==> src/rtl/int_ctrl_pkg.sv <==
// int_ctrl_pkg: shared constants for the interrupt controller.
//   - register addresses (MASK/EDGE/PEND/STATUS)
//   - FSM state encoding
//   - STATUS register field positions
//   - idx_w(): bits needed to index n items (minimum 1)
package int_ctrl_pkg;

  localparam logic [1:0] ADDR_MASK   = 2'd0;
  localparam logic [1:0] ADDR_EDGE   = 2'd1;
  localparam logic [1:0] ADDR_PEND   = 2'd2;
  localparam logic [1:0] ADDR_STATUS = 2'd3;

  typedef enum logic [1:0] {
    ST_IDLE    = 2'd0,
    ST_ASSERT  = 2'd1,
    ST_SERVICE = 2'd2,
    ST_HOLDOFF = 2'd3
  } state_e;

  localparam int unsigned STS_SEL_LSB   = 0;
  localparam int unsigned STS_SEL_W     = 3;
  localparam int unsigned STS_STATE_LSB = 4;
  localparam int unsigned STS_ANY_BIT   = 6;

  function automatic int unsigned idx_w(input int unsigned n);
    return (n > 1) ? $clog2(n) : 1;
  endfunction

endpackage

==> src/rtl/int_ctrl_prio_enc.sv <==
// int_prio_enc: highest-index priority encoder.
//   req_i   : request vector
//   idx_o   : index of the highest set bit of req_i (0 when none)
//   valid_o : at least one bit of req_i is set
module int_prio_enc
  import int_ctrl_pkg::*;
#(
  parameter int unsigned N  = 6,
  parameter int unsigned IW = idx_w(N)
) (
  input  logic [N-1:0]  req_i,
  output logic [IW-1:0] idx_o,
  output logic          valid_o
);

  always_comb begin
    idx_o = '0;
    // Ascending scan: the last hit is the highest index.
    for (int unsigned i = 0; i < N; i++) begin
      if (req_i[i]) idx_o = IW'(i);
    end
    valid_o = |req_i;
  end

endmodule

==> src/rtl/int_ctrl.sv <==
// int_ctrl: interrupt controller feeding the CP0 HWInt input.
//   clk       : clock, rising edge
//   reset     : asynchronous, active-low reset
//   src_irq   : raw device interrupt lines (synchronous to clk)
//   we/addr/wdata/rdata : register port (0=MASK 1=EDGE 2=PEND 3=STATUS)
//   irq_taken : exception entry pulse from CP0
//   eret      : handler exit pulse
//   hwint     : one-hot request to CP0 (at most one bit set)
module int_ctrl
  import int_ctrl_pkg::*;
#(
  parameter int unsigned NSRC    = 6,
  parameter int unsigned HOLDOFF = 2
) (
  input  logic            clk,
  input  logic            reset,
  input  logic [NSRC-1:0] src_irq,
  input  logic            we,
  input  logic [1:0]      addr,
  input  logic [31:0]     wdata,
  output logic [31:0]     rdata,
  input  logic            irq_taken,
  input  logic            eret,
  output logic [NSRC-1:0] hwint
);

  localparam int unsigned SELW = idx_w(NSRC);
  localparam int unsigned CW   = idx_w(HOLDOFF + 1);

  logic [NSRC-1:0] src_q, src_p, mask_q, emode_q, pend_q, pend_d;
  logic [NSRC-1:0] hwint_q, hwint_d, active, rise, w1c;
  logic [1:0]      hist_q;
  state_e          state_q, state_d;
  logic [SELW-1:0] sel_q, sel_d, enc_idx;
  logic [CW-1:0]   cnt_q, cnt_d;
  logic            enc_valid, sel_live;
  logic            wr_mask, wr_emode, wr_pend;
  logic            wdata_unused;

  assign wdata_unused = ^wdata[31:NSRC];

  assign wr_mask  = we && (addr == ADDR_MASK);
  assign wr_emode = we && (addr == ADDR_EDGE);
  assign wr_pend  = we && (addr == ADDR_PEND);

  // hist_q[1] marks src_p as holding post-reset samples; until then a line
  // that was already high would look like a rising edge.
  assign rise   = hist_q[1] ? (src_q & ~src_p) : '0;
  assign w1c    = wr_pend ? wdata[NSRC-1:0] : '0;
  // Edge bits: W1C then set (set wins). Level bits: follow src_q.
  assign pend_d = (emode_q & ((pend_q & ~w1c) | rise)) | (~emode_q & src_q);

  assign active   = pend_q & mask_q;
  assign sel_live = active[sel_q];

  int_prio_enc #(
    .N  (NSRC),
    .IW (SELW)
  ) u_prio (
    .req_i   (active),
    .idx_o   (enc_idx),
    .valid_o (enc_valid)
  );

  always_comb begin
    state_d = state_q;
    sel_d   = sel_q;
    cnt_d   = cnt_q;
    unique case (state_q)
      ST_IDLE: begin
        if (enc_valid) begin
          sel_d   = enc_idx;
          state_d = ST_ASSERT;
        end
      end
      ST_ASSERT: begin
        if (irq_taken)     state_d = ST_SERVICE;
        else if (!sel_live) state_d = ST_IDLE;
      end
      ST_SERVICE: begin
        if (eret) begin
          if (HOLDOFF == 0) begin
            state_d = ST_IDLE;
          end else begin
            state_d = ST_HOLDOFF;
            cnt_d   = CW'(HOLDOFF);
          end
        end
      end
      ST_HOLDOFF: begin
        cnt_d = cnt_q - CW'(1);
        if (cnt_q <= CW'(1)) state_d = ST_IDLE;
      end
      default: state_d = ST_IDLE;
    endcase

    // Output is registered from current state so nothing combinational
    // from src_irq/we/irq_taken reaches hwint.
    hwint_d = '0;
    if ((state_q == ST_ASSERT || state_q == ST_SERVICE) && sel_live)
      hwint_d[sel_q] = 1'b1;
  end

  always_comb begin
    rdata = '0;
    case (addr)
      ADDR_MASK: rdata[NSRC-1:0] = mask_q;
      ADDR_EDGE: rdata[NSRC-1:0] = emode_q;
      ADDR_PEND: rdata[NSRC-1:0] = pend_q;
      default: begin
        rdata[STS_SEL_LSB +: STS_SEL_W] = STS_SEL_W'(sel_q);
        rdata[STS_STATE_LSB +: 2]       = state_q;
        rdata[STS_ANY_BIT]              = |active;
      end
    endcase
  end

  always_ff @(posedge clk or negedge reset) begin
    if (!reset) begin
      src_q   <= '0;
      src_p   <= '0;
      hist_q  <= '0;
      mask_q  <= '0;
      emode_q <= '0;
      pend_q  <= '0;
      state_q <= ST_IDLE;
      sel_q   <= '0;
      cnt_q   <= '0;
      hwint_q <= '0;
    end else begin
      src_q   <= src_irq;
      src_p   <= src_q;
      hist_q  <= {hist_q[0], 1'b1};
      if (wr_mask)  mask_q  <= wdata[NSRC-1:0];
      if (wr_emode) emode_q <= wdata[NSRC-1:0];
      pend_q  <= pend_d;
      state_q <= state_d;
      sel_q   <= sel_d;
      cnt_q   <= cnt_d;
      hwint_q <= hwint_d;
    end
  end

  assign hwint = hwint_q;

endmodule

==> config.mk <==
export PLATFORM = asap7
export DESIGN_NAME = int_ctrl
export DESIGN_NICKNAME = d
export VERILOG_FILES = /design/src/rtl/int_ctrl_pkg.sv /design/src/rtl/int_ctrl_prio_enc.sv /design/src/rtl/int_ctrl.sv
export SDC_FILE = /design/constraint.sdc
export NUM_CORES = 1
export LEC_CHECK = 0
export BUFFER_PORTS_ARGS = -buffer_cell BUFx2_ASAP7_75t_R
export CAP_MARGIN = 5
export CORE_MARGIN = 0.75
export CORE_UTILIZATION = 57
export CORNER = TC
export DETAILED_ROUTE_END_ITERATION = 8
export PLACE_DENSITY = 0.95
export SYNTH_ARGS = -nofsm -noshare
export SYNTH_HDL_FRONTEND = slang
export SYNTH_SLANG_ARGS = --single-unit
export TNS_END_PERCENT = 5
==> constraint.sdc <==
# times in ps, capacitances in fF
create_clock -name clk -period 470 [get_ports clk]
set_input_delay 23.5 -clock clk [delete_from_list [all_inputs] [get_ports clk]]
set_output_delay 23.5 -clock clk [all_outputs]
set_load 2 [all_outputs]
==> asap7_excerpts/config.mk <==
# From asap7/config.mk (excerpt)
# The design's config.mk overrides what is set with ?=.
export DONT_USE_CELLS          = *x1p*_ASAP7* *xp*_ASAP7*
export DONT_USE_CELLS          += SDF* ICG*
export MIN_ROUTING_LAYER       ?= M2
export MIN_CLK_ROUTING_LAYER   ?= M4
export MAX_ROUTING_LAYER       ?= M7
==> asap7_excerpts/tech.lef <==
# From asap7/lef/asap7_tech_1x_201209.lef (excerpt)
LAYER M2
  TYPE ROUTING ;
  DIRECTION HORIZONTAL ;
  WIDTH 0.018 ;
  PITCH 0.045 0.036 ;
END M2
LAYER M3
  TYPE ROUTING ;
  DIRECTION VERTICAL ;
  PITCH 0.036 ;
  WIDTH 0.018 ;
END M3
LAYER M4
  TYPE ROUTING ;
  DIRECTION HORIZONTAL ;
  PITCH 0.048 ;
  WIDTH 0.024 ;
END M4
LAYER M5
  TYPE ROUTING ;
  DIRECTION VERTICAL ;
  PITCH 0.048 ;
  WIDTH 0.024 ;
END M5
LAYER M6
  TYPE ROUTING ;
  DIRECTION HORIZONTAL ;
  PITCH 0.064 ;
  WIDTH 0.032 ;
END M6
LAYER M7
  TYPE ROUTING ;
  DIRECTION VERTICAL ;
  PITCH 0.064 ;
  WIDTH 0.032 ;
  TYPE ROUTING ;
  DIRECTION VERTICAL ;
END M7
# From asap7/lef/asap7sc7p5t_28_R_1x_220121a.lef (excerpt)
SITE asap7sc7p5t
  CLASS CORE ;
  SIZE 0.054 BY 0.270 ;
END asap7sc7p5t
==> asap7_excerpts/setRC.tcl <==
# From asap7/setRC.tcl (excerpt)
# kohm/um and fF/um, for estimates until the routed wires are extracted.
set_layer_rc -layer M2 -resistance 4.62311E-02 -capacitance 1.84542E-01
set_layer_rc -layer M3 -resistance 3.63251E-02 -capacitance 1.53955E-01
set_layer_rc -layer M4 -resistance 2.03083E-02 -capacitance 1.89434E-01
set_layer_rc -layer M5 -resistance 1.93005E-02 -capacitance 1.71593E-01
set_layer_rc -layer M6 -resistance 1.18619E-02 -capacitance 1.76146E-01
set_layer_rc -layer M7 -resistance 1.25311E-02 -capacitance 1.47030E-01
set_wire_rc -signal -resistance 3.23151E-02 -capacitance 1.73323E-01
set_wire_rc -clock -resistance 5.13971E-02 -capacitance 1.44549E-01
==> asap7_excerpts/cells.lib <==
/* Parts of the Liberty data used for synthesis and timing (excerpt, values as in the source). It
   holds, for a selection of cell families, the type with the most total area after synthesis (run
   1). It also covers part of the worst setup path after synthesis (run 1). Some of that path's arcs
   have their delay table, in full. Units and nominal conditions, the same in each file, are given
   once. Other cells, attributes and tables are omitted. */
/* asap7/lib/NLDM/asap7sc7p5t_AO_RVT_TT_nldm_211120.lib.gz */
library (asap7sc7p5t_AO_RVT_TT_nldm_211120) {
  delay_model : table_lookup;
  capacitive_load_unit (1,ff);
  leakage_power_unit : "1pW";
  time_unit : "1ps";
  voltage_unit : "1V";
  nom_temperature : 25;
  nom_voltage : 0.7;
  operating_conditions (PVT_0P7V_25C) {
    process : 1;
    temperature : 25;
    voltage : 0.7;
  }
  lu_table_template (delay_template_7x7_x1) {
    variable_1 : input_net_transition;
    variable_2 : total_output_net_capacitance;
  }
  cell (AO211x2_ASAP7_75t_R) {
    area : 0.23328;
    pin (Y) {
      direction : output;
      function : "(A1 * A2) + (B) + (C)";
      timing () {
        related_pin : "A1";
        timing_sense : positive_unate;
        timing_type : combinational;
        cell_rise (delay_template_7x7_x1) {
          index_1 ("5, 10, 20, 40, 80, 160, 320");
          index_2 ("1.44, 2.88, 5.76, 11.52, 23.04, 46.08, 92.16");
          values ( \
            "27.1353, 31.0395, 37.6926, 49.7125, 72.8282, 118.603, 209.873", \
            "28.5123, 32.4394, 39.0943, 51.1067, 74.2289, 120.005, 211.276", \
            "31.5624, 35.4667, 42.0946, 54.1228, 77.2592, 123.032, 214.308", \
            "38.0272, 41.8982, 48.5333, 60.5586, 83.6885, 129.473, 220.757", \
            "47.8781, 51.8491, 58.566, 70.6803, 93.858, 139.648, 230.952", \
            "61.7426, 65.98, 72.7511, 84.7545, 108.146, 154.281, 245.402", \
            "81.2929, 85.9363, 93.04, 105.288, 128.415, 174.312, 266.056" \
          );
        }
      }
    }
    pin (A1) {
      direction : input;
      capacitance : 0.904652;
    }
    pin (A2) {
      direction : input;
      capacitance : 0.85239;
    }
    pin (B) {
      direction : input;
      capacitance : 0.820134;
    }
    pin (C) {
      direction : input;
      capacitance : 0.859869;
    }
  }
  cell (AO21x1_ASAP7_75t_R) {
    area : 0.08748;
    leakage_power () {
      value : 121.333;
    }
    pin (Y) {
      direction : output;
      function : "(A1 * A2) + (B)";
    }
    pin (A1) {
      direction : input;
      capacitance : 0.556025;
    }
    pin (A2) {
      direction : input;
      capacitance : 0.57002;
    }
    pin (B) {
      direction : input;
      capacitance : 0.570737;
    }
  }
}
/* asap7/lib/NLDM/asap7sc7p5t_INVBUF_RVT_TT_nldm_220122.lib.gz */
library (asap7sc7p5t_INVBUF_RVT_TT_nldm_211120) {
  lu_table_template (delay_template_7x7_x1) {
    variable_1 : input_net_transition;
    variable_2 : total_output_net_capacitance;
  }
  cell (BUFx2_ASAP7_75t_R) {
    area : 0.0729;
    leakage_power () {
      value : 136.426;
    }
    pin (Y) {
      direction : output;
      function : "A";
    }
    pin (A) {
      direction : input;
      capacitance : 0.534279;
    }
  }
  cell (INVx1_ASAP7_75t_R) {
    area : 0.04374;
    leakage_power () {
      value : 51.1588;
    }
    pin (Y) {
      direction : output;
      function : "!A";
      timing () {
        related_pin : "A";
        timing_sense : negative_unate;
        timing_type : combinational;
        cell_rise (delay_template_7x7_x1) {
          index_1 ("5, 10, 20, 40, 80, 160, 320");
          index_2 ("0.72, 1.44, 2.88, 5.76, 11.52, 23.04, 46.08");
          values ( \
            "6.90715, 9.84125, 15.5755, 26.9756, 49.6911, 95.0852, 185.841", \
            "8.69936, 11.6159, 17.3129, 28.738, 51.4415, 96.774, 187.526", \
            "11.5932, 15.2686, 21.1646, 32.4575, 55.0418, 100.506, 191.151", \
            "15.6899, 20.6986, 28.2361, 39.9619, 62.513, 107.798, 198.791", \
            "21.0838, 28.1233, 38.7407, 54.3196, 77.9532, 123.03, 213.516", \
            "28.5652, 38.3047, 53.061, 74.7708, 106.1, 154.007, 243.749", \
            "38.8422, 52.0426, 72.259, 102.852, 146.785, 210.057, 305.864" \
          );
        }
      }
    }
    pin (A) {
      direction : input;
      capacitance : 0.619928;
    }
  }
}
/* asap7/lib/NLDM/asap7sc7p5t_SEQ_RVT_TT_nldm_220123.lib */
library (asap7sc7p5t_SEQ_RVT_TT_nldm_220123) {
  cell (DFFASRHQNx1_ASAP7_75t_R) {
    area : 0.37908;
    leakage_power () {
      value : 288.555;
    }
    pin (QN) {
      direction : output;
      function : "IQN";
    }
    pin (CLK) {
      direction : input;
      capacitance : 0.462899;
    }
    pin (D) {
      direction : input;
      capacitance : 0.561679;
    }
    pin (RESETN) {
      direction : input;
      capacitance : 0.73979;
    }
    pin (SETN) {
      direction : input;
      capacitance : 1.07945;
    }
    ff (IQN,IQNN) {
      clear : "!SETN";
      clocked_on : "CLK";
      next_state : "!D";
      preset : "!RESETN";
    }
  }
}
/* asap7/lib/NLDM/asap7sc7p5t_SIMPLE_RVT_TT_nldm_211120.lib.gz */
library (asap7sc7p5t_SIMPLE_RVT_TT_nldm_211120) {
  lu_table_template (delay_template_7x7_x1) {
    variable_1 : input_net_transition;
    variable_2 : total_output_net_capacitance;
  }
  cell (AND5x1_ASAP7_75t_R) {
    area : 0.11664;
    pin (Y) {
      direction : output;
      function : "(A * B * C * D * E)";
      timing () {
        related_pin : "D";
        timing_sense : positive_unate;
        timing_type : combinational;
        cell_rise (delay_template_7x7_x1) {
          index_1 ("5, 10, 20, 40, 80, 160, 320");
          index_2 ("5.76, 11.52, 23.04, 46.08, 92.16, 184.32, 368.64");
          values ( \
            "60.1439, 83.6733, 129.345, 220.196, 401.77, 764.843, 1490.64", \
            "61.2407, 84.7712, 130.431, 221.31, 402.872, 765.945, 1491.74", \
            "63.0427, 86.5839, 132.24, 223.112, 404.687, 767.761, 1493.56", \
            "66.12, 89.6583, 135.326, 226.178, 407.766, 770.841, 1496.64", \
            "71.088, 94.7693, 140.462, 231.333, 412.904, 775.839, 1501.78", \
            "78.4799, 102.29, 148.416, 239.296, 420.842, 783.883, 1509.74", \
            "88.631, 112.76, 159.073, 249.875, 431.57, 794.397, 1520.23" \
          );
        }
      }
    }
    pin (A) {
      direction : input;
      capacitance : 0.515454;
    }
    pin (B) {
      direction : input;
      capacitance : 0.467662;
    }
    pin (C) {
      direction : input;
      capacitance : 0.466734;
    }
    pin (D) {
      direction : input;
      capacitance : 0.468173;
    }
    pin (E) {
      direction : input;
      capacitance : 0.505024;
    }
  }
  cell (NOR2x1_ASAP7_75t_R) {
    area : 0.08748;
    leakage_power () {
      value : 82.0628;
    }
    pin (Y) {
      direction : output;
      function : "(!A * !B)";
    }
    pin (A) {
      direction : input;
      capacitance : 1.00136;
    }
    pin (B) {
      direction : input;
      capacitance : 1.01718;
    }
  }
}
# Word-level counts from Yosys, hierarchy flattened
# Cells that the tools add are included.
# op_classes
order_cmp	3
add_sub_neg	1
bitwise	10
eq_ne	9
n_shift	0
muxes	24
n_mul	0
div	0
n_reduce_logical	14
# op_table
cell	count
bitwise AND 6 bit	5
2-to-1 mux 6 bit	3
NOT 6 bit	3
2-to-1 mux 2 bit	8
bitwise OR 6 bit	2
one-hot mux 3 bit (3 select lines)	1
one-hot mux 2 bit (4 select lines)	1
== test 2 bit (second input constant)	3
2-to-1 mux 3 bit	2
!= test 2 bit (second input constant)	3
one-hot mux 2 bit (3 select lines)	1
OR reduction 6 bit	1
logical AND 1 bit	5
== test 2 x 1 -> 1 bit (second input constant)	2
logical NOT 2 bit	2
< comparator 3 x 4 -> 1 bit (second input constant)	1
2-to-1 mux 1 bit	4
one-hot mux 2 bit (2 select lines)	1
AND reduction 2 bit	2
AND reduction 4 bit	1
binary-select mux 1 bit (select 3 bit)	1
demux 1 bit (select 3 bit)	1
greater-or-equal comparator 3 x 1 -> 1 bit (second input constant)	1
!= test 3 bit (second input constant)	1
other kinds (6)	6
# word_totals
output_inout_bits	38
wordCells	71
ram_bits	0
ff_bits	45
latch_bits	0
mem_bits_ro	0
n_memories	0
inputBits	45

# Longest topological paths before layout
# Gate-level depths: netlist (run 1).
# logic_depth
word_depth	8
ltp_mapped	6
depth_no_buf	4

# Modules after synthesis
# A second synthesis (run 1) with hierarchy kept.
# unflattened
hier_cells	244
area_unflattened_um2	34.555
# modules_own_cells
module	area_each_um2	cells_per_inst	seq_area_each_um2	n_inst
int_ctrl	33.796	235	17.059	1
int_prio_enc	0.758	9	0.000	1

# Worst setup path after synthesis (run 1)
# Ideal clock, no wire load.
# synth_path
path_type	reg2reg
from	register sel_q[1]
to	register hwint_q[0], in the netlist hwint[0]
setup_time_ps	24.8
required_time_ps	445.2
path_buffers	0
arrival_ps	209.2
slack_ps	236.0
path_stages_with_launch	5
synth_period_minus_slack_ps	234.0
path_cell_list	DFFASRHQNx1 > INVx1 > AND2x2 > AO211x2 > AND5x1
# synth_between
elab_chain_len	5
word_cells_on_any_way	9
cone_classes	order compare: 2; mux: 5; reduce/logical: 2
# synth_rtl
item	line	text
start: declaration	int_ctrl.sv:34	logic [SELW-1:0] sel_q, sel_d, enc_idx;
start signal: assignment	int_ctrl.sv:138	sel_q <= sel_d;
< comparator 3 x 4 -> 1 bit (implied by the code) / greater-or-equal comparator 3 x 1 -> 1 bit (equally long branches)	int_ctrl.sv:101	hwint_d[sel_q] = 1'b1;
logical AND 1 bit (implied by the code)	int_ctrl.sv:101	
2-to-1 mux 1 bit (implied by the code)	int_ctrl.sv:101	
demux 1 bit (select 3 bit)	int_ctrl.sv:101	
2-to-1 mux 6 bit (*)	int_ctrl.sv:100	if ((state_q == ST_ASSERT || state_q == ST_SERVICE) && sel_live)
named net hwint_d[0]	int_ctrl.sv:31	logic [NSRC-1:0] hwint_q, hwint_d, active, rise, w1c;
end signal: assignment	int_ctrl.sv:140	hwint_q <= hwint_d;
end: declaration	int_ctrl.sv:31	
# Mark *: on every way through the listed nets, which the timed path passes. The rest lies on a longest branch. The select of a mux whose other input is x is not followed.
# A chain may end at the register's enable or synchronous reset.

# Final worst setup path (run 1)
# layout_path
from	register state_q[0]
to	output port rdata[4]
# layout_between
elab_chain_len	1
# layout_rtl
item	line	text
start: declaration	int_ctrl.sv:33	state_e state_q, state_d;
start signal: assignment	int_ctrl.sv:137	state_q <= state_d;
one-hot mux 2 bit (3 select lines)	int_ctrl.sv:106	case (addr)
end: declaration	int_ctrl.sv:21	output logic [31:0] rdata,
# Every way passes these cells.

# Cells and area after synthesis (run 1), for the excerpt's cell types
# synth_cell_usage
cell_type	count	area_um2
DFFASRHQNx1	45	17.059
AO21x1	37	3.237
BUFx2	34	2.479
NOR2x1	19	1.662
INVx1	29	1.268
AND5x1	5	0.583
AO211x2	1	0.233
types not in the excerpt (29)	84	9.579
all cells	254	36.100

# Slew, load and delay along the worst setup path after synthesis (run 1)
# Ideal clock, no wire load.
# synth_launch
path_type	reg2reg
launch_clk_at_ps	0.0
# synth_path_arcs
cell_type	arc	edge_in_out	input_slew_ps	fanout	load_fF	arc_delay_ps
DFFASRHQNx1	CLK -> QN	rise -> fall	0.0	7	4.01	70.8
INVx1	A -> Y	fall -> rise	45.4	8	4.20	35.2
AND2x2	A -> Y	rise -> rise	45.5	2	1.45	27.8
AO211x2	A1 -> Y	rise -> rise	12.7	6	3.04	33.6
AND5x1	D -> Y	rise -> rise	20.0	1	0.56	41.8
# synth_path_end
arrival_ps	209.2
required_time_ps	445.2
slack_ps	236.0

==> results.json, run 1 <==
{
  "yosysSeqAreaShare": 0.473,
  "vias_per_cell": 6.23,
  "fin_ws_ps": 170,
  "antenna-diode-count": 0,
  "grt_pass1_vias": 2426,
  "cp.required_ps": 447,
  "wl_per_cell_um": 1.54,
  "synth_seq_cells": 45,
  "cts_buffers": 5,
  "netlist-cell-type-count": 36,
  "routed_wl_um": 631,
  "worst_pin_slew_ps": 198,
  "synth_cells": 254,
  "ioPinCount": 83,
  "postRouteAntennaNets": 0,
  "grt_pass1_wl_mm": 1.06,
  "setup_viol": 0,
  "die-width_um": 9.46,
  "gp_congestion": 0.535,
  "rows": 29,
  "ctsLongestPathBuffers": 2,
  "p_leak_nw": 24.6,
  "htree_num_levels": 2,
  "peakVddDrop_uv": 2070,
  "dpl.hpwl_um": 459,
  "drt_first_iter_violations": 59,
  "clock.fmax_mhz": 3330,
  "cp-end-kind": "output pin",
  "nets": 397,
  "postCtsSetupBuffers": 0,
  "fin_crit_sh": 0.638,
  "synth_top_area_frac": 0.473,
  "slew_headroom": 0.383,
  "final_area_sq_um": 42.9,
  "start_util": 0.581,
  "area_growth_pct": 18.9,
  "whs_ps": 4.13,
  "ys_warn_count": 1,
  "yosysTopAreaCell": "DFFASRHQNx1",
  "hold_violations": 0,
  "clk_latency_ps": 59,
  "dieArea_sq_um": 89.5,
  "clock_power_share": 0.164,
  "critPathMaxFanout": 9,
  "dp_slack_ps": 208,
  "drive_gt1_frac": 0.289,
  "grt_overflow": 0,
  "clk_pin_slew_worst_paths_ps": 48,
  "grt_max_degree": 46,
  "coreArea_sq_um": 62.2,
  "die_h_um": 9.46,
  "num-fill-cells": 300,
  "cts_tree": "done",
  "finClkSkew_ps": 7.16,
  "vias": 2562,
  "p_per_area_nw_per_um2": 8060,
  "cts_sinks": 45,
  "synth_area_leaders": "DFFASRHQNx1 47%, AO21x1 9.0%, BUFx2 6.9%",
  "power_frac_seq": 0.448,
  "maxCapViolCount": 0,
  "p_comb_frac": 0.388,
  "final_cell_mix": "69 x BUFx2, 46 x TIEHIx1, 45 x DFFASRHQNx1",
  "synth_area_sq_um": 36.1,
  "slew_violations": 0,
  "firstDrtPassIters": 4,
  "route.detailed.drc": 0,
  "swShare": 0.418,
  "tns_ps": 0,
  "min_path_type": "in -> reg",
  "rsz0062_at_grt": "no",
  "fin_crit_ps": 300,
  "async_reset_ff_frac": 1.00,
  "clockRootBuffer": "BUFx2",
  "place.port_buffers": 31,
  "setup.worst_path.start_class": "flip-flop",
  "layout_commonest_cell": "BUFx2",
  "gr-usage-all-layers": 0.0936,
  "status": "finished, final reports clean",
  "path_class": "reg -> out",
  "post_dp_cell_area_sq_um": 39.6,
  "ys.flop_type": "DFFASRHQNx1",
  "avgSynthCellArea_sq_um": 0.142,
  "internal_power_mw": 0.201,
  "critPathArrivalTime_ps": 276,
  "power_switching_mw": 0.145
}
kinds of logic after synthesis:
family,Yosys count,synth area share
buf+inv,74,0.137
xor+xnor,1,0.00444
compound gates,72,0.223
simple gates,60,0.160
flops,45,0.473
other cells,2,0.00242
stage by stage:
| stage | std cells | utilization | power, mW |
|---|---|---|---|
| 2_1_floorplan | 323 | - | 0.284 |
| 3_5_place_dp | 370 | 0.638 | 0.287 |
| 3_3_place_gp | 370 | 0.638 | 0.283 |
| 6_report | 411 | 0.690 | 0.346 |
| 4_1_cts | 411 | 0.690 | 0.345 |
| 5_1_grt | 411 | 0.690 | 0.359 |
cell usage after synthesis (all sizes together), types with 2 or more instances:
library cell / instances
NOR2: 19
DFFASRHQN: 45
NAND2: 12
OR4: 4
OA21: 6
AND2: 3
AO21: 37
OR3: 5
OAI21: 3
AO32: 2
AND5: 6
INV: 32
OAI22: 4
AND4: 3
AOI211: 4
OA211: 7
OA22: 5
AND3: 6
BUF: 42
routing by layer:
layer	wire length, um	share of wire	up-vias	GRT usage
M5	37	0.059	0	0.0383
M2	196	0.31	1396	0.183
M6	0	0	0	0
M4	63	0.10	43	0.0310
M1	-	-	953	-
M3	334	0.53	170	0.204
M7	0	0	-	0
power by group through the flow:
stage	Sequential (mW)	Combinational, mW	Clock [mW]
2_1_floorplan	0.136	0.147	0
3_3_place_gp	0.157	0.126	0
3_5_place_dp	0.158	0.129	0
4_1_cts	0.155	0.134	0.0568
5_1_grt	0.157	0.141	0.0600
6_report	0.155	0.134	0.0567
final timing paths:
check | startpoint | to | slack, ps | cells after the start
worst min-delay path | wdata[1] | pend_q[1] | 4 | 4
max in group asynchronous | reset | pend_q[4] | 414 | 2
worst max-delay path | state_q[0] | rdata[4] | 170 | 4
worst max register to register | sel_q[0] | hwint[0] | 206 | 4
min in group asynchronous | reset | cnt_q[0] | 9 | 2
worst min register to register | src_q[2] | src_p[2] | 45 | 1
flip-flops by register name, summed over array words and instances, names as in the netlist:
signal and flops:
state_q 2, hist_q 2, pend_q 6, src_q 6, src_p 6, emode_q 6, cnt_q 2, hwint 6
sel_q 3, mask_q 6
area by class of cell:
cell class	instances	area (sq um)	area share
clock buffer	5	0.365	0.00849
timing repair buffer	64	4.67	0.109
clock inverter	3	0.510	0.0119
multi-input combinational	133	14.0	0.326
tap	58	1.69	0.0394
inverter	32	1.52	0.0353
sequential	45	17.1	0.398
tie	71	3.11	0.0724
worst max-delay path: stages (launching register included):
cell and delay, ps:
DFFASRHQNx1 98, INVx1 46, AO21x1 31, AO21x1 20, BUFx2 22
what timing repair did:
item,in CTS,in global routing
hold buffers,33,0
endpoints found under the hold margin,30,0
resized for setup,0,0
No activity file was read; power rests on OpenSTA's default activity.
==> run 2, diff against run 1 <==
- CORE_UTILIZATION: 57 -> 53
- PLACE_DENSITY: 0.95 -> 0.91
- clock period: 470 -> 290 ps (I/O delays scaled with it)
==> run 2 against run 1 <==
  * Non-clock buffer count grew 16
  * First-iteration DRC count shrank 41%
  * Largest power group is now combinational logic
  * Flip-flop and latch count is the same
  * Largest cell class unchanged
==> results.json, run 2 (synthesis results as in run 1) <==
{
  "dieArea_sq_um": 95.1,
  "grt_pass1_wl_mm": 1.10,
  "critPathMaxFanout": 6,
  "grt_max_degree": 46,
  "clock.fmax_mhz": 3660,
  "cp-end-kind": "output pin",
  "slowest_stage": "DFFASRHQNx1",
  "drive_gt1_frac": 0.320,
  "fin_crit_ps": 273,
  "cts_tree": "done",
  "tns_ps": 0,
  "rsz0062_at_grt": "no",
  "hold_violations": 0,
  "routedLengthm2_um": 191,
  "finalPower_mw": 0.576,
  "path_cells": "OAI22x1 > OR3x1 > AND3x1 > BUFx2",
  "cts_sinks": 45,
  "peakVddDrop_uv": 4010,
  "reg2reg_slack_ps": 31,
  "reg2reg_depth": 4,
  "critPathArrivalTime_ps": 259,
  "antenna-diode-count": 0,
  "finClkSkew_ps": 7.50,
  "cp.required_ps": 276,
  "gr-usage-all-layers": 0.0882,
  "gp_congestion": 0.544,
  "clk_pin_slew_worst_paths_ps": 47,
  "worst_pin_slew_ps": 202,
  "setup_viol": 0,
  "cts_buffers": 5,
  "postRouteAntennaNets": 0,
  "setup.worst_path.start_class": "flip-flop",
  "slew_headroom": 0.368,
  "firstDrtPassIters": 4,
  "place.port_buffers": 31,
  "area_growth_pct": 22.5,
  "regToRegStartpoint": "sel_q[0]",
  "vias_per_cell": 6.09,
  "clk_latency_ps": 59,
  "p_leak_nw": 25.9,
  "ctsResizeCount": 0,
  "drt_first_iter_violations": 35,
  "postCtsHoldBufs": 43,
  "start_util": 0.543,
  "route.detailed.drc": 0,
  "grt_overflow": 0,
  "nets": 413,
  "routed_wl_um": 664,
  "routed-wl-m3_um": 366,
  "wl_m4_um": 80,
  "rows": 30,
  "p_per_area_nw_per_um2": 13000,
  "ioPinCount": 83,
  "htree_num_levels": 2,
  "postCtsSetupBuffers": 0,
  "clockRootBuffer": "BUFx2",
  "vias": 2611,
  "die_h_um": 9.75,
  "slew_violations": 0,
  "ctsLongestPathBuffers": 2,
  "maxCapViolCount": 0,
  "min_path_type": "in -> async",
  "final_cell_mix": "80 x BUFx2, 46 x TIEHIx1, 45 x DFFASRHQNx1",
  "path_class": "reg -> out",
  "r2r_end": "hwint[0]",
  "fin_crit_sh": 0.942,
  "dpl.hpwl_um": 477,
  "wl_per_cell_um": 1.55,
  "die-width_um": 9.75,
  "status": "finished, final reports clean",
  "cp_slowest_stage_delay_ps": 96,
  "grt_pass1_vias": 2502,
  "layout_commonest_cell": "BUFx2",
  "coreArea_sq_um": 66.5
}
## run 2: cell count changes in the layout (fill, tap and decap cells not counted)
cell / previous run / this run
BUFx2: 69 / 80
BUFx3: 0 / 5
## run 2: worst max-delay path: cells and delay by family (launching register included)
kind                   cells  cell delay, ps
buffers and inverters      1              22
and+or+nand+nor            2              50
DFF                        1              96
AOI/OAI and AO/OA          1              32
## run 2: stage by stage
| step | setup slack, ps | utilization | cells | hold WS, ps | instance area, sq um |
|---|---|---|---|---|---|
| 2_1_floorplan | 56.0 | - | 323 | -6.66 | 39.1 |
| 3_3_place_gp | 37.8 | 0.604 | 377 | 19.8 | 40.1 |
| 3_5_place_dp | 34.9 | 0.604 | 377 | 20.0 | 40.1 |
| 4_1_cts | 16.3 | 0.664 | 428 | 0.224 | 44.1 |
| 5_1_grt | 7.31 | 0.665 | 429 | 2.41 | 44.2 |
| 6_report | 16.7 | 0.665 | 429 | 0.632 | 44.2 |
## run 2: layout make-up
type	count	area (sq um)
Timing Repair Buffer	80	5.90
Fill cell	313	22.3
Clock inverter	3	0.510
Sequential cell	45	17.1
Multi-Input combinational cell	133	14.0
Tap cell	60	1.75
Clock buffer	5	0.365
Inverter	32	1.52
Tie cell	71	3.11
## run 2: worst max path at each step
stage	slack, ps	depth (start not counted)	endpoint	from
finish	17	4	rdata[6]	pend_q[5]
global route	7	5	rdata[2]	sel_q[2]
CTS	16	4	rdata[5]	state_q[1]
detailed placement	35	4	hwint[2]	sel_q[0]
global placement	38	4	hwint[0]	sel_q[0]
floorplan	56	4	hwint[0]	sel_q[1]
## run 2: layer usage
layer,part of all wire,track usage,up-vias
M1,-,-,985
M4,0.12,0.0291,41
M7,0,0,-
M6,0,0,0
M5,0.039,0.0265,0
M3,0.55,0.201,211
M2,0.29,0.168,1374
## run 2: power breakdown
part           internal [mW]  leakage (nW)  total, mW  switching [mW]
registers              0.190          7.74      0.241          0.0514
clock network         0.0245         0.713     0.0923          0.0679
logic                  0.123          17.4      0.242           0.120
total                  0.337          25.9      0.576           0.239
==> run 3, diff against run 2 <==
- CORE_UTILIZATION: 53 -> 52
- PLACE_DENSITY: 0.91 -> 0.9
- SYNTH_HIERARCHICAL: default -> 1
- SYNTH_MINIMUM_KEEP_SIZE: default -> 0
==> run 3 against run 2 <==
  * Maximum frequency decreased by 3.2%
  * Power is 5.3% lower
  * The flow now finishes with violations (negative hold slack)
  * Largest cell class unchanged
  * Synthesized area decreased by 4.3%
==> results.json, run 3 <==
{
  "area_growth_pct": 26.1,
  "internal_power_mw": 0.333,
  "synthXorXnorAreaFrac": 0.00464,
  "layout_commonest_cell": "BUFx2",
  "die-width_um": 9.65,
  "slowest_stage": "DFFASRHQNx1",
  "ctsLongestPathBuffers": 2,
  "dpl.hpwl_um": 428,
  "wl_per_cell_um": 1.44,
  "die_h_um": 9.65,
  "critPathMaxFanout": 4,
  "vias_per_cell": 5.70,
  "routed_wl_um": 624,
  "path_class": "reg -> out",
  "grt_max_degree": 46,
  "cts_sinks": 45,
  "ioPinCount": 83,
  "p_comb_frac": 0.396,
  "antenna-diode-count": 0,
  "fin_crit_ps": 282,
  "peakVddDrop_uv": 3290,
  "start_util": 0.545,
  "netlist-cell-type-count": 26,
  "coreArea_sq_um": 63.4,
  "p_per_area_nw_per_um2": 12500,
  "synth_top_area_frac": 0.494,
  "cp-end-kind": "output pin",
  "ys_warn_count": 33,
  "cp_slowest_stage_delay_ps": 83,
  "p_leak_nw": 26.7,
  "synth_cells": 244,
  "synth_area_sq_um": 34.6,
  "clk_latency_ps": 57,
  "clockRootBuffer": "BUFx2",
  "setup_viol": 0,
  "ys.flop_type": "DFFASRHQNx1",
  "min_path_type": "in -> reg",
  "finClkSkew_ps": 6.18,
  "async_reset_ff_frac": 1.00,
  "yosysSeqAreaShare": 0.494,
  "cp.required_ps": 276,
  "drive_gt1_frac": 0.352,
  "vias": 2470,
  "yosys.area_share.simple": 0.177,
  "yosysTopAreaCell": "DFFASRHQNx1",
  "path_cells": "NOR2x2 > OR4x1 > OR3x1 > AND3x1 > BUFx3",
  "synth-compound-area-share": 0.188,
  "synth_common_cells": "45 x DFFASRHQNx1, 43 x AO21x1, 28 x BUFx2, 28 x INVx1, 22 x NOR2x1",
  "drt_first_iter_violations": 21,
  "route.detailed.drc": 0,
  "slew_headroom": 0.394,
  "whs_ps": -1.72,
  "clock_power_share": 0.160,
  "critPathArrivalTime_ps": 268,
  "cts_buffers": 5,
  "synth_comb_area_leader": "compound AO/OA/AOI/OAI gates",
  "dieArea_sq_um": 93.1,
  "gr-usage-all-layers": 0.0846,
  "synth_seq_cells": 45,
  "rows": 29,
  "grt_pass1_vias": 2382,
  "nets": 419,
  "synth_area_leaders": "DFFASRHQNx1 49%, AO21x1 11%, BUFx2 5.9%",
  "status": "finished with violations",
  "clk_pin_slew_worst_paths_ps": 45,
  "slew_violations": 0,
  "place.port_buffers": 31,
  "htree_num_levels": 2,
  "grt_overflow": 0,
  "maxCapViolCount": 0,
  "cts_tree": "done",
  "power_switching_mw": 0.212,
  "worst_pin_slew_ps": 194,
  "tns_ps": 0,
  "setup.worst_path.start_class": "flip-flop",
  "gp_congestion": 0.562,
  "grt_pass1_wl_um": 994,
  "yosys.cell_count.top_type": "DFFASRHQNx1",
  "swShare": 0.389,
  "avgSynthCellArea_sq_um": 0.142,
  "final_cell_mix": "81 x BUFx2, 46 x TIEHIx1, 45 x DFFASRHQNx1",
  "fin_util": 0.687,
  "fin_crit_sh": 0.974,
  "postRouteAntennaNets": 0,
  "power_frac_seq": 0.444,
  "hold_violations": 1,
  "clock.fmax_mhz": 3540,
  "synthAdderAreaFrac": 0,
  "firstDrtPassIters": 2,
  "violations": "negative hold slack"
}
-- run 3: through the flow --
step / instance area [sq um] / total power [mW] / std cells / hold WS [ps] / setup slack [ps]
2_1_floorplan: 37.6 / 0.429 / 313 / -6.66 / 23.3
3_3_place_gp: 38.6 / 0.434 / 368 / 19.8 / 26.5
3_5_place_dp: 38.6 / 0.439 / 368 / 20.0 / 21.4
4_1_cts: 41.8 / 0.529 / 412 / 0.0576 / 2.82
5_1_grt: 43.6 / 0.567 / 433 / -0.405 / -1.14
6_report: 43.6 / 0.546 / 433 / -1.72 / 7.62
-- run 3: final timing paths --
path                            startpoint  cells past startpoint  slack, ps         to
max in group asynchronous            reset                      2        245  mask_q[1]
worst max register to register   pend_q[4]                      6         17   sel_q[2]
worst max-delay path             pend_q[2]                      5          8   rdata[6]
min in group asynchronous            reset                      2          2   cnt_q[0]
worst min-delay path              wdata[1]                      4         -2  pend_q[1]
worst min register to register   hist_q[0]                      1         46  hist_q[1]
-- run 3: kinds of logic after synthesis --
group,count (synthesis)
other,2
DFF,45
xor gates and xnor gates,1
and+or+nand+nor,63
buffers and inverters,69
AOI/OAI and AO/OA,64
-- run 3: power by group through the flow --
stage	Sequential, mW	Combinational [mW]	Clock [mW]
floorplan	0.228	0.201	0
global placement	0.247	0.187	0
detailed placement	0.249	0.190	0
CTS	0.244	0.199	0.0863
global route	0.246	0.229	0.0929
finish	0.242	0.216	0.0874
-- run 3: area by class of cell --
| class | instances | area [sq um] |
|---|---|---|
| clock buffer | 6 | 0.437 |
| clock inverter | 2 | 0.175 |
| fill | 340 | 19.9 |
| inverter | 32 | 1.46 |
| multi-input combinational | 128 | 12.8 |
| sequential | 45 | 17.1 |
| tap | 58 | 1.69 |
| tie | 71 | 3.11 |
| timing repair buffer | 91 | 6.87 |
-- run 3: worst max-delay path, delay by kind of cell (launching register included) --
| family | cells | cell delay [ps] |
|---|---|---|
| buffers and inverters | 1 | 20 |
| DFF | 1 | 83 |
| and+or+nand+nor | 4 | 107 |
-- run 3: repair_timing --
| action | CTS | global route |
|---|---|---|
| hold endpoints to repair | 71 | 9 |
| gates resized for setup | 0 | 1 |
| setup buffers | 0 | 12 |
| endpoints found under the setup margin | 0 | 1 |
| hold buffers | 36 | 9 |
-- run 3: per-layer routing --
metal  up-vias  GRT usage  wire length (um)  share of wire
M3         148      0.187               343           0.55
M6           0          0                 0              0
M1         964          -                 -              -
M4          39     0.0272                51          0.082
M7           -          0                 0              0
M2        1319      0.162               197           0.32
M5           0     0.0346                31          0.050
